## src/rtl/lsu_mem_access.sv

```systemverilog
//==========================================================================
// lsu_mem_access : LSU memory-access stage (IDLE/REQ/RESP handshake to data memory)
// Optional trap on misaligned access: define LSU_MISALIGN_TRAP_EN.  Rev 1.0
//==========================================================================
`default_nettype none

module lsu_mem_access #(
  parameter int TIMEOUT_CYCLES = 255
) (
  input  logic        clk,
  input  logic        rst_n,
  input  logic        valid_in,
  output logic        ready_out,
  input  logic        is_nop,
  input  logic        is_load,
  input  logic [4:0]  rd,
  input  logic [31:0] addr,
  input  logic [31:0] store_data,
  input  logic [1:0]  size,
  input  logic        zero_ext,
  output logic        mem_req,
  output logic        mem_we,
  output logic [31:0] mem_addr,
  output logic [3:0]  mem_be,
  output logic [31:0] mem_wdata,
  input  logic        mem_ack,
  input  logic [31:0] mem_rdata,
  output logic        valid_out,
  output logic        is_nop_out,
  output logic        is_load_out,
  output logic [4:0]  rd_out,
  output logic [1:0]  size_out,
  output logic        zero_ext_out,
  output logic [31:0] data_out,
  output logic        misalign_err,
  output logic        illegal_err,
  output logic        timeout_err
);

  localparam logic [15:0] TO_LAST = 16'(TIMEOUT_CYCLES - 1);

  typedef enum logic [1:0] {
    ST_IDLE = 2'd0,
    ST_REQ  = 2'd1,
    ST_RESP = 2'd2
  } state_t;

  state_t      state, state_nxt;
  logic [15:0] to_cnt;
  logic [1:0]  addr_lo;
  logic        is_load_q;
  logic        accept, illegal_now, misalign_now, no_access, to_hit;
  logic [3:0]  be_nxt;
  logic [31:0] wdata_nxt, rdata_aligned;

  assign accept      = (state == ST_IDLE) && valid_in;
  assign illegal_now = !is_nop && (size == 2'b11);
  assign to_hit      = (to_cnt == TO_LAST);

`ifdef LSU_MISALIGN_TRAP_EN
  assign misalign_now = !is_nop && (((size == 2'b01) && addr[0]) ||
                                    ((size == 2'b10) && (addr[1:0] != 2'b00)));
`else
  assign misalign_now = 1'b0;
`endif

  assign no_access = is_nop || illegal_now || misalign_now;

  // Combinational outputs decode straight from state so reset drops mem_req at once.
  assign ready_out   = (state == ST_IDLE);
  assign mem_req     = (state == ST_REQ);
  assign valid_out   = (state == ST_RESP);
  assign is_load_out = is_load_q && !(illegal_err || misalign_err || timeout_err);

  always_ff @(posedge clk or negedge rst_n) begin
    if (!rst_n) state <= ST_IDLE;
    else        state <= state_nxt;
  end

  always_comb begin
    state_nxt = state;
    case (state)
      ST_IDLE: if (valid_in) state_nxt = no_access ? ST_RESP : ST_REQ;
      ST_REQ:  if (mem_ack || to_hit) state_nxt = ST_RESP;
      ST_RESP: state_nxt = ST_IDLE;
      default: state_nxt = ST_IDLE;
    endcase
  end

  always_comb begin
    be_nxt    = 4'b1111;
    wdata_nxt = store_data;
    case (size)
      2'b00: begin
        be_nxt    = 4'b0001 << addr[1:0];
        wdata_nxt = {4{store_data[7:0]}};
      end
      2'b01: begin
        be_nxt    = addr[1] ? 4'b1100 : 4'b0011;
        wdata_nxt = {2{store_data[15:0]}};
      end
      default: ;
    endcase
  end

  always_comb begin
    rdata_aligned = mem_rdata;
    case (size_out)
      2'b00:   rdata_aligned = mem_rdata >> {addr_lo, 3'b000};
      2'b01:   rdata_aligned = mem_rdata >> {addr_lo[1], 4'b0000};
      default: ;
    endcase
  end

  always_ff @(posedge clk or negedge rst_n) begin
    if (!rst_n) begin
      to_cnt       <= '0;
      addr_lo      <= '0;
      is_load_q    <= 1'b0;
      is_nop_out   <= 1'b0;
      rd_out       <= '0;
      size_out     <= '0;
      zero_ext_out <= 1'b0;
      mem_we       <= 1'b0;
      mem_addr     <= '0;
      mem_be       <= '0;
      mem_wdata    <= '0;
      data_out     <= '0;
      misalign_err <= 1'b0;
      illegal_err  <= 1'b0;
      timeout_err  <= 1'b0;
    end else if (accept) begin
      to_cnt       <= '0;
      addr_lo      <= addr[1:0];
      is_load_q    <= is_load && !is_nop;
      is_nop_out   <= is_nop;
      rd_out       <= rd;
      size_out     <= size;
      zero_ext_out <= zero_ext;
      mem_we       <= !is_nop && !is_load && !no_access;
      mem_addr     <= {addr[31:2], 2'b00};
      mem_be       <= be_nxt;
      mem_wdata    <= wdata_nxt;
      data_out     <= '0;
      misalign_err <= misalign_now;
      illegal_err  <= illegal_now;
      timeout_err  <= 1'b0;
    end else if (state == ST_REQ) begin
      // An ack in the final timeout cycle takes priority over the abort.
      if (mem_ack) begin
        data_out <= rdata_aligned;
        mem_we   <= 1'b0;
      end else if (to_hit) begin
        timeout_err <= 1'b1;
        mem_we      <= 1'b0;
      end else begin
        to_cnt <= to_cnt + 16'd1;
      end
    end
  end

endmodule

`default_nettype wire
```

## config.mk

```make
export PLATFORM = ihp-sg13g2
export DESIGN_NAME = lsu_mem_access
export DESIGN_NICKNAME = d
export VERILOG_FILES = /design/src/rtl/lsu_mem_access.sv
export SDC_FILE = /design/constraint.sdc
export NUM_CORES = 1
export LEC_CHECK = 0
export ABC_AREA = 1
export BUFFER_PORTS_ARGS = -buffer_cell sg13g2_buf_2
export CAP_MARGIN = 20
export CELL_PAD_IN_SITES_DETAIL_PLACEMENT = 0
export CELL_PAD_IN_SITES_GLOBAL_PLACEMENT = 2
export CORE_MARGIN = 22
export CORE_UTILIZATION = 35
export CTS_BUF_LIST = sg13g2_buf_16
export CTS_CLUSTER_SIZE = 8
export DETAILED_ROUTE_END_ITERATION = 7
export PLACE_DENSITY_LB_ADDON = 0.1
export SLEW_MARGIN = 20
export SYNTH_ARGS = -nofsm -noshare
export SYNTH_HDL_FRONTEND = slang
export SYNTH_SLANG_ARGS = --single-unit
```

## constraint.sdc

```tcl
create_clock -name clk -period 3.1 [get_ports clk]
set_clock_uncertainty 0.1 [all_clocks]
set_input_delay 0.31 -clock clk [delete_from_list [all_inputs] [get_ports clk]]
set_output_delay 0.31 -clock clk [all_outputs]
set_load 0.02 [all_outputs]
```

==> results.sh, run 1 <==
export IMPL_cp_slowest_cell="buf_1"
export IMPL_route_layer_metal2_wl_um=13870
export IMPL_synth_comb_area_leader="simple AND/OR/NAND/NOR gates"
export IMPL_hpwl_um=23780
export IMPL_p_int_uw=5592
export IMPL_netlist_instances=631
export IMPL_final_hold_violation_count=0
export IMPL_final_cell_mix="buf_2 (224), dfrbpq_1 (131), inv_1 (97)"
export IMPL_fillCellCount=1764
export IMPL_rows=46
export IMPL_h_tree_depth=5
export IMPL_hp_start="is_load"
export IMPL_p_per_area_nw_per_um2=471.5
export IMPL_route_metal4_wl_um=437
export IMPL_die_area_um2=48680
export IMPL_setup_tns_ns=0
export IMPL_timing_fmax_ghz=0.5406
export IMPL_timing_final_crit_period_ns=1.850
export IMPL_ctsHoldBuffers=0
export IMPL_num_vias=5346
export IMPL_r2r_end="rd_out[4]$_DFFE_PN0P_"
export IMPL_final_common_cell="buf_2"
export IMPL_synth_compound_area_share_pct=12.31
export IMPL_avgSynthCellArea_um2=17.31
export IMPL_ctsRootBufferMaster="buf_16"
export IMPL_tightest_slew_ns=0.4106
export IMPL_max_stage_delay_ns=0.24
export IMPL_ys_warn_count=1
export IMPL_dpl_worst_slack_ns=1.110
export IMPL_cp_top_family="buffers and inverters"
export IMPL_hold_depth=2
export IMPL_synthSimpleGateAreaFrac_pct=14.17
export IMPL_clk_path_buf_depth=3
export IMPL_slew_headroom_pct=83.62
export IMPL_irDropWorstVdd_uv=11600
export IMPL_worst_hold_slack_ns=0.07662
export IMPL_p_sw_share_pct=22.73
export IMPL_clkPwrFrac_pct=42.0
export IMPL_drive_above_1_share_pct=31.05
export IMPL_timing_rr_start="state[1]$_DFFE_PN0P_"
export IMPL_drc=0
export IMPL_die_y_um=220.6
export IMPL_path_clk_slew_ns=0.02
export IMPL_wl_per_cell_um=31.38
export IMPL_dr_wl_metal3_um=14990
export IMPL_setup_slack_ns=1.250
export IMPL_power_uw=7238
export IMPL_synth_xor_area_share_pct=0
export IMPL_pwr_share_comb_pct=17.0
export IMPL_vias_per_cell=5.724
export IMPL_nNetsFinal=1043
export IMPL_place_gp_congestion=0.5976
export IMPL_grt_pass1_vias=5828
export IMPL_firstDrtPassIters=4
export IMPL_worstPathRequired_ns=3.16
export IMPL_crit_chain="nor2_1 -> nand2_1 -> buf_1 -> buf_1 -> buf_1 -> buf_1 -> buf_1 -> mux2_1"
export IMPL_grt_pass1_wl_um=42850
export IMPL_synth_seq_area_share_pct=58.77
export IMPL_rsz0062_at_grt="false"
export IMPL_drv_fanout=1
export IMPL_drv_slew=0
export IMPL_drv_cap=0
export IMPL_p_seq_share_pct=41.0
export IMPL_die_w_um=220.6
export IMPL_cts_resized_gates=0
export IMPL_core_area_um2=30630
export IMPL_clock_sinks=131
export IMPL_endpoint_kind="flop"
export IMPL_power_switching_uw=1645
export IMPL_area_delta_synth_final_pct=40.55
export IMPL_criticalPathCategory="flop to flop"
export IMPL_diodes=0
export IMPL_initial_utilization_pct=35.65
export IMPL_port_buffers=223
export IMPL_worstPathArrival_ns=1.91
export IMPL_nWellTaps=0
export IMPL_antenna_found_initial=0
export IMPL_tritoncts="done"
export IMPL_ant_nets=0
export IMPL_hold_path_class="input port to flop"
export IMPL_cts_setup_buffers=0
export IMPL_violations="fanout limit"
export IMPL_startpoint_type="flop"
export IMPL_num_io_pins=227
export IMPL_ys_ff_latch=131
export IMPL_syn_cell_area_um2=10920
export IMPL_path_max_fanout=8
export IMPL_r2r_cells=8
export IMPL_synthMuxAreaShare_pct=7.311
export IMPL_postLayoutCoreUtil_pct=50.11
export IMPL_status="finished, violations left"
export IMPL_insertion_delay_ns=0.29
export IMPL_setup_viol=0
export IMPL_routed_wl_um=29310
export IMPL_netlist_cell_type_count=28
export IMPL_finalCritPeriodShare_pct=59.67
export IMPL_critical_path_most_common_cell="buf_1"
export IMPL_grt_usage_pct=7.953
export IMPL_gr_total_overflow=0
export IMPL_cts_buffers=49
export IMPL_drt_initial_drc_count=213
export IMPL_leakagePower_uw=1.075
export IMPL_worst_r2r_setup_slack_ns=1.25
export IMPL_min_to="mem_we$_DFFE_PN0P_"
export IMPL_grt_max_degree=17
export IMPL_path_buf_inv=5
stage by stage:
step | cells | area (µm²)
2_1_floorplan | 633 | 10940
3_3_place_gp | 882 | 13110
3_5_place_dp | 882 | 13110
4_1_cts | 934 | 15350
5_1_grt | 934 | 15350
6_report | 934 | 15350
kinds of logic after synthesis:
kind of cell	after synthesis
simple gates	189
compound gates	137
flops	131
buf+inv	129
mux	44
other cells	1
how the worst max path moves through the flow:
stage	start	endpoint	slack (ns)	cells after the start
finish	state[1]$_DFFE_PN0P_	rd_out[4]$_DFFE_PN0P_	1.25	8
global route	state[1]$_DFFE_PN0P_	rd_out[4]$_DFFE_PN0P_	1.07	8
CTS	state[1]$_DFFE_PN0P_	rd_out[4]$_DFFE_PN0P_	1.22	8
detailed placement	valid_in	rd_out[4]$_DFFE_PN0P_	1.11	8
global placement	valid_in	mem_wdata[6]$_DFFE_PN0P_	1.21	8
floorplan	state[0]$_DFFE_PN0P_	to_cnt[15]$_DFFE_PN0P_	1.87	9
cell type report:
class / count / area [µm²] / share of cell area [%]
Multi-Input combinational cell: 370 / 3692 / 24.05
Tie cell: 3 / 21.77 / 0.1418
Inverter: 98 / 540.7 / 3.522
Clock buffer: 49 / 2223 / 14.48
Clock inverter: 3 / 16.33 / 0.1064
Timing Repair Buffer: 280 / 2439 / 15.89
Sequential cell: 131 / 6418 / 41.81
power by group through the flow:
stage                     Sequential [µW]  Clock (µW)  Combinational [µW]
after global routing                 3000        3160                1340
final                                2970        3040                1230
after CTS                            2970        3070                1250
after floorplan                      3160           0                 470
after global placement               2980           0                1230
after detailed placement             2980           0                1250
metal layers:
layer / vias up / GRT usage (%) / share of wire, %
Metal1: 2800 / - / -
Metal2: 2483 / 17.66 / 47
Metal3: 61 / 14.32 / 51
Metal4: 2 / 0.1556 / 1.5
Metal5: - / 0 / 0.041
Yosys cell counts (all sizes together):
cell type    n  area (µm²)
a221oi       3       43.55
a21oi       19       172.4
nor3        11       107.0
and3         2       25.40
nor2        36       275.8
o21ai       68       616.9
nand4        1       10.89
nand2       98       733.0
nand3b       1       12.70
a21o         1       12.70
buf         31       263.1
nand2b       9       81.65
dfrbpq     131        6418
mux2        44       798.3
tielo        1       7.258
nor4         3       43.55
nor2b        3       30.84
nand3       25       226.8
inv         98       540.7
a22oi       46       499.0
registers in the layout, summed over array words and instances (netlist names):
signal	flops
illegal_err	1
mem_we	1
mem_wdata	32
to_cnt	16
state	2
mem_addr	30
addr_lo	2
timeout_err	1
data_out	32
is_load_q	1
size_out	2
is_nop_out	1
zero_ext_out	1
mem_be	4
rd_out	5
Note: power is estimated with default switching activity, not from simulation.
==> run 2: changes to the inputs <==
--- a/config.mk
+++ b/config.mk
@@ -5,13 +5,13 @@
 export SDC_FILE = /design/constraint.sdc
 export NUM_CORES = 1
 export LEC_CHECK = 0
-export ABC_AREA = 1
+export ABC_AREA = 0
 export BUFFER_PORTS_ARGS = -buffer_cell sg13g2_buf_2
 export CAP_MARGIN = 20
 export CELL_PAD_IN_SITES_DETAIL_PLACEMENT = 0
 export CELL_PAD_IN_SITES_GLOBAL_PLACEMENT = 2
 export CORE_MARGIN = 22
-export CORE_UTILIZATION = 35
+export CORE_UTILIZATION = 34
 export CTS_BUF_LIST = sg13g2_buf_16
 export CTS_CLUSTER_SIZE = 8
 export DETAILED_ROUTE_END_ITERATION = 7
==> constraint.sdc (replaced) <==
create_clock -name clk -period 1.75 [get_ports clk]
set_clock_uncertainty 0.1 [all_clocks]
set_input_delay 0.175 -clock clk [delete_from_list [all_inputs] [get_ports clk]]
set_output_delay 0.175 -clock clk [all_outputs]
set_load 0.02 [all_outputs]
==> run 2 against run 1 <==
  * Critical endpoint is now data_out[14]$_DFFE_PN0P_
  * Register-to-register slack got worse by 1.1 ns
  * Critical path depth decreased by 3
  * The run still ends with fanout limit unresolved
  * Setup slack worse by 1.1 ns
  * Largest cell class unchanged
  * Synthesized area grew 8.1%
==> results.sh, run 2 <==
export IMPL_pwr_share_comb_pct=19.0
export IMPL_clkPwrFrac_pct=40.7
export IMPL_seq_area_um2=6418
export IMPL_route_metal4_wl_um=629
export IMPL_finalNonFillerCells=1038
export IMPL_p_per_area_nw_per_um2=761.2
export IMPL_setup_slack_ns=0.1204
export IMPL_die_y_um=230.3
export IMPL_final_cell_mix="buf_2 (230), dfrbpq_1 (131), buf_1 (83)"
export IMPL_avgSynthCellArea_um2=17.94
export IMPL_grt_usage_pct=8.123
export IMPL_worstPathRequired_ns=1.81
export IMPL_final_common_cell="buf_2"
export IMPL_dpl_worst_slack_ns=0.3367
export IMPL_multi_input_area_um2=4607
export IMPL_num_io_pins=227
export IMPL_ys_warn_count=1
export IMPL_synth_flop_cell="dfrbpq_1"
export IMPL_irDropWorstVdd_uv=17050
export IMPL_route_layer_metal2_wl_um=17790
export IMPL_p_int_uw=10200
export IMPL_power_switching_uw=3039
export IMPL_dr_wl_metal3_um=14500
export IMPL_criticalPathCategory="flop to flop"
export IMPL_yosys_top_cells_count="dfrbpq_1 (131), o21ai_1 (78), a21oi_1 (62), nand2_1 (57), mux2_1 (56)"
export IMPL_largestRegisters="data_out x32, mem_wdata x32, mem_addr x30"
export IMPL_synth_seq_area_share_pct=54.38
export IMPL_gr_total_overflow=0
export IMPL_dp_cells=913
export IMPL_setup_viol=0
export IMPL_port_buffers=223
export IMPL_drt_initial_drc_count=292
export IMPL_crit_cells=5
export IMPL_worstPathArrival_ns=1.69
export IMPL_path_clk_slew_ns=0.02
export IMPL_drv_fanout=1
export IMPL_finalCritPeriodShare_pct=93.12
export IMPL_final_hold_violation_count=0
export IMPL_h_tree_depth=5
export IMPL_drv_slew=0
export IMPL_drv_cap=0
export IMPL_num_vias=6130
export IMPL_p_sw_share_pct=22.95
export IMPL_insertion_delay_ns=0.28
export IMPL_timing_rr_start="state[0]$_DFFE_PN0P_"
export IMPL_wl_per_cell_um=31.72
export IMPL_ant_nets=0
export IMPL_grt_max_degree=17
export IMPL_timing_fmax_ghz=0.6136
export IMPL_hold_path_class="input port to flop"
export IMPL_cp_endpoint="data_out[14]$_DFFE_PN0P_"
export IMPL_routed_wl_um=32920
export IMPL_grt_pass1_vias=6526
export IMPL_path_max_fanout=8
export IMPL_nWellTaps=0
export IMPL_fillCellCount=1938
export IMPL_die_w_um=230.3
export IMPL_clk_path_buf_depth=3
export IMPL_synth_top_area_share_pct=54.38
export IMPL_cp_slowest_cell="dlygate4sd3_1"
export IMPL_leakagePower_uw=1.217
export IMPL_rows=49
export IMPL_worst_r2r_setup_slack_ns=0.12
export IMPL_status="finished, violations left"
export IMPL_yosysMostFrequentCell="dfrbpq_1"
export IMPL_slew_headroom_pct=86.19
export IMPL_power_uw=13240
export IMPL_r2r_end="data_out[14]$_DFFE_PN0P_"
export IMPL_worst_hold_slack_ns=0.02004
export IMPL_area_delta_synth_final_pct=47.43
export IMPL_diodes=0
export IMPL_setup_tns_ns=0
export IMPL_rsz0062_at_grt="false"
export IMPL_die_area_um2=53050
export IMPL_cp_top_family="simple AND/OR/NAND/NOR gates"
export IMPL_place_gp_congestion=0.5649
export IMPL_critPathLaunch="state[0]$_DFFE_PN0P_"
export IMPL_ys_ff_latch=131
export IMPL_netlist_cell_type_count=36
export IMPL_tightest_slew_ns=0.3463
export IMPL_startpoint_type="flop"
export IMPL_drive_above_1_share_pct=28.03
export IMPL_clock_sinks=131
export IMPL_grt_pass1_wl_um=48070
export IMPL_r2r_cells=5
export IMPL_synth_top_area_cell="dfrbpq_1"
export IMPL_cts_buffers=49
export IMPL_path_buf_inv=1
export IMPL_firstDrtPassIters=4
export IMPL_nNetsFinal=1147
export IMPL_vias_per_cell=5.906
export IMPL_antenna_found_initial=0
export IMPL_p_seq_share_pct=40.3
export IMPL_endpoint_kind="flop"
export IMPL_max_stage_delay_ns=0.40
export IMPL_hpwl_um=25760
export IMPL_syn_cell_area_um2=11800
export IMPL_synth_area_leaders="dfrbpq_1 (54%), mux2_1 (8.6%), o21ai_1 (6.0%), a21oi_1 (4.8%), nand2_1 (3.5%)"
export IMPL_ctsRootBufferMaster="buf_16"
export IMPL_tritoncts="done"
export IMPL_violations="fanout limit"
export IMPL_crit_chain="nand3b_1 -> or4_1 -> nor2_1 -> a221oi_1 -> dlygate4sd3_1"
export IMPL_netlist_instances=658
export IMPL_drc=0
export IMPL_core_area_um2=34410
export IMPL_initial_utilization_pct=34.30
export IMPL_timing_final_crit_period_ns=1.630
-- run 2: cell types whose count changed after synthesis, sizes merged, moves of 10 or more --
cell    delta
nor2b     +33
a21oi     +45
inv       -63
nand2     -41
nand4     +14
a22oi     -37
a221oi    +13
nor2      -10
mux2      +12
or4       +13
buf       +30
o21ai     +10
nand3     -11
-- run 2: final cells by class --
cell class / instances / share of cell area, %
clock buffers: 49 / 12.77
clock inverters: 3 / 0.09385
inverters: 35 / 1.137
multi-input cells: 430 / 26.48
flip-flops and latches: 131 / 36.88
tie cells: 3 / 0.1251
repair buffers: 387 / 22.51
-- run 2: cell families after synthesis --
| group | count (synthesis) | share of synthesized area [%] |
|---|---|---|
| muxes | 56 | 8.609 |
| and+or+nand+nor | 197 | 15.45 |
| other | 1 | 0.06149 |
| xor gates and xnor gates | 6 | 0.7379 |
| AOI/OAI and AO/OA | 171 | 14.23 |
| buffers and inverters | 96 | 6.534 |
| DFF | 131 | 54.38 |
-- run 2: worst reg2reg max path: stages, from the launching register on --
cell and delay (ns):
dfrbpq_1 0.23, nand3b_1 0.29, or4_1 0.36, nor2_1 0.09, a221oi_1 0.05, dlygate4sd3_1 0.40
-- run 2: metal layers --
metal	up-vias	GRT usage (%)	share of wire, %
Metal4	0	0	1.9
Metal2	2855	20.44	54
Metal3	106	12.88	44
Metal1	3169	-	-
Metal5	-	0	0
-- run 2: through the flow --
| stage | util [%] | area, µm² |
|---|---|---|
| global route | 50.57 | 17400 |
| CTS | 50.46 | 17360 |
| detailed placement | 40.63 | 13980 |
| floorplan | - | 11820 |
| finish | 50.57 | 17400 |
| global placement | 40.63 | 13980 |
-- run 2: what timing repair did --
action	CTS	global route
hold endpoints to repair	66	0
hold buffers	70	0
endpoints found under the setup margin	0	3
setup buffers	0	3
gates resized for setup	0	1
-- run 2: worst min-delay path by stage --
stage                                   startpoint                        to  slack (ns)  cells past startpoint
after floorplan                              rst_n    addr_lo[0]$_DFFE_PN0P_        0.17                      0
after global placement    mem_wdata[8]$_DFFE_PN0P_  mem_wdata[8]$_DFFE_PN0P_        0.17                      2
after detailed placement     mem_be[0]$_DFFE_PN0P_     mem_be[0]$_DFFE_PN0P_        0.18                      2
after CTS                            mem_rdata[18]  data_out[10]$_DFFE_PN0P_      0.0005                      3
after global routing                 store_data[3]  mem_wdata[3]$_DFFE_PN0P_      0.0005                      2
final                                mem_rdata[18]  data_out[10]$_DFFE_PN0P_        0.02                      3
-- run 2: power groups by stage --
| stage | logic, µW | registers [µW] | clock network (µW) |
|---|---|---|---|
| 6_report | 2520 | 5330 | 5390 |
| 3_5_place_dp | 2420 | 5360 | 0 |
| 4_1_cts | 2540 | 5340 | 5450 |
| 2_1_floorplan | 987 | 5680 | 0 |
| 3_3_place_gp | 2410 | 5360 | 0 |
| 5_1_grt | 2720 | 5400 | 5610 |
==> run 3: changes to the inputs <==
==> constraint.sdc (replaced) <==
create_clock -name clk -period 1.5 [get_ports clk]
set_clock_uncertainty 0.1 [all_clocks]
set_input_delay 0.15 -clock clk [delete_from_list [all_inputs] [get_ports clk]]
set_output_delay 0.15 -clock clk [all_outputs]
set_load 0.02 [all_outputs]
==> run 3 against run 2 <==
  * Total power up 17%
  * Worst hold slack improved by 0.0010 ns
  * Critical path type unchanged
  * Clock-buffer cell count is the same
  * Routed wire length rose by 1.2%
  * Register-to-register slack improved by 0.06 ns
  * First-iteration DRC count decreased by 10%
  * The run still ends with fanout limit unresolved
==> results.sh, run 3 (synthesized netlist as in run 2, its figures left out) <==
export IMPL_largestRegisters="data_out x32, mem_wdata x32, mem_addr x30"
export IMPL_rows=49
export IMPL_worstPathArrival_ns=1.37
export IMPL_topRoutingLayerUsed="Metal4"
export IMPL_route_layer_metal2_wl_um=18330
export IMPL_violations="fanout limit"
export IMPL_drt_initial_drc_count=262
export IMPL_cts_buffers=49
export IMPL_diodes=0
export IMPL_tightest_slew_ns=0.2451
export IMPL_timing_fmax_ghz=0.7576
export IMPL_power_uw=15480
export IMPL_hpwl_um=26300
export IMPL_die_w_um=230.3
export IMPL_path_max_fanout=8
export IMPL_ctsRootBufferMaster="buf_16"
export IMPL_status="finished, violations left"
export IMPL_p_per_area_nw_per_um2=881.9
export IMPL_area_delta_synth_final_pct=48.69
export IMPL_port_buffers=223
export IMPL_clk_path_buf_depth=3
export IMPL_cp_slowest_cell="dfrbpq_1"
export IMPL_grt_max_degree=17
export IMPL_max_stage_delay_ns=0.21
export IMPL_final_hold_violation_count=0
export IMPL_criticalPathCategory="flop to flop"
export IMPL_leakagePower_uw=1.204
export IMPL_worst_hold_slack_ns=0.02106
export IMPL_final_common_cell="buf_2"
export IMPL_worstPathRequired_ns=1.55
export IMPL_drv_slew=0
export IMPL_rsz0062_at_grt="false"
export IMPL_postLayoutCoreUtil_pct=51.00
export IMPL_path_clk_slew_ns=0.02
export IMPL_setup_tns_ns=0
export IMPL_finalCritPeriodShare_pct=88.00
export IMPL_drv_fanout=1
export IMPL_h_tree_depth=5
export IMPL_die_area_um2=53050
export IMPL_endpoint_kind="flop"
export IMPL_routed_wl_um=33300
export IMPL_nWellTaps=0
export IMPL_hold_path_class="input port to flop"
export IMPL_irDropWorstVdd_uv=21090
export IMPL_finalNonFillerCells=1047
export IMPL_clock_sinks=131
export IMPL_gr_total_overflow=0
export IMPL_drv_cap=0
export IMPL_route_metal4_wl_um=408
export IMPL_timing_final_crit_period_ns=1.320
export IMPL_ant_nets=0
export IMPL_critical_path_most_common_cell="a22oi_1"
export IMPL_multi_input_area_um2=4607
export IMPL_crit_chain="nand2b_2 -> inv_4 -> a22oi_1 -> buf_8 -> buf_4 -> buf_1 -> a22oi_1 -> o21ai_1"
export IMPL_grt_usage_pct=8.234
export IMPL_antenna_found_initial=0
export IMPL_num_vias=6200
export IMPL_num_io_pins=227
export IMPL_dp_cells=916
export IMPL_startpoint_type="flop"
export IMPL_wl_per_cell_um=31.81
export IMPL_vias_per_cell=5.922
export IMPL_insertion_delay_ns=0.28
export IMPL_initial_utilization_pct=34.30
export IMPL_path_buf_inv=4
export IMPL_nNetsFinal=1156
export IMPL_drive_above_1_share_pct=28.37
export IMPL_drc=0
export IMPL_final_cell_mix="buf_2 (236), dfrbpq_1 (131), dlygate4sd3_1 (79)"
export IMPL_place_gp_congestion=0.5659
export IMPL_core_area_um2=34410
export IMPL_grt_pass1_vias=6648
export IMPL_fillCellCount=1953
export IMPL_dr_wl_metal3_um=14570
export IMPL_die_y_um=230.3
export IMPL_cp_top_family="buffers and inverters"
export IMPL_seq_area_um2=6418
export IMPL_setup_viol=0
export IMPL_grt_pass1_wl_um=48740
export IMPL_tritoncts="done"
export IMPL_slew_headroom_pct=90.23
export IMPL_firstDrtPassIters=4
export IMPL_cts_resized_gates=0
[run 3: worst paths after layout]
| path | startpoint | to | slack [ns] | cells after the start |
|---|---|---|---|---|
| worst max-delay path | state[1]$_DFFE_PN0P_ | data_out[21]$_DFFE_PN0P_ | 0.18 | 8 |
| worst min-delay path | mem_rdata[29] | data_out[29]$_DFFE_PN0P_ | 0.02 | 3 |
| worst max register to register | state[1]$_DFFE_PN0P_ | data_out[21]$_DFFE_PN0P_ | 0.18 | 8 |
| worst min register to register | data_out[29]$_DFFE_PN0P_ | data_out[29]$_DFFE_PN0P_ | 0.18 | 2 |
| max in group asynchronous | rst_n | addr_lo[1]$_DFFE_PN0P_ | 0.78 | 3 |
| min in group asynchronous | rst_n | to_cnt[8]$_DFFE_PN0P_ | 0.03 | 1 |
[run 3: worst reg2reg max path, delay by kind of cell, from the launching register on]
| family | cells | stage delay [ns] |
|---|---|---|
| flops | 1 | 0.21 |
| compound gates | 3 | 0.29 |
| buf+inv | 4 | 0.44 |
| simple gates | 1 | 0.14 |
[run 3: stage by stage]
stage | setup slack (ns) | instance area (µm²)
3_3_place_gp | 0.2486 | 14020
2_1_floorplan | 0.3725 | 11820
5_1_grt | 0.08322 | 17550
3_5_place_dp | 0.2018 | 14020
6_report | 0.1800 | 17550
4_1_cts | 0.1720 | 17550
[run 3: area by class of cell]
class                   count  share of cell area, %
repair buffers            396                  23.17
clock buffers              49                  12.67
tie cells                   3                 0.1241
clock inverters             3                0.09305
flip-flops and latches    131                  36.57
multi-input cells         430                  26.25
inverters                  35                  1.127
[run 3: repair_timing]
item	in CTS	in global routing
hold buffers	79	0
setup buffers	0	0
hold endpoints to repair	81	0
setup endpoints to repair	0	0
[run 3: routing by layer]
metal / up-vias / track usage (%)
Metal4: 0 / 0
Metal5: - / 0
Metal2: 2917 / 21.10
Metal1: 3199 / -
Metal3: 84 / 12.77
[run 3: report_power, final]
group          total [µW]  internal (µW)  switching, µW
Sequential           6230           5880            344
Clock                6320           4730           1590
Combinational        2930           1280           1650
Total               15500          11900           3580
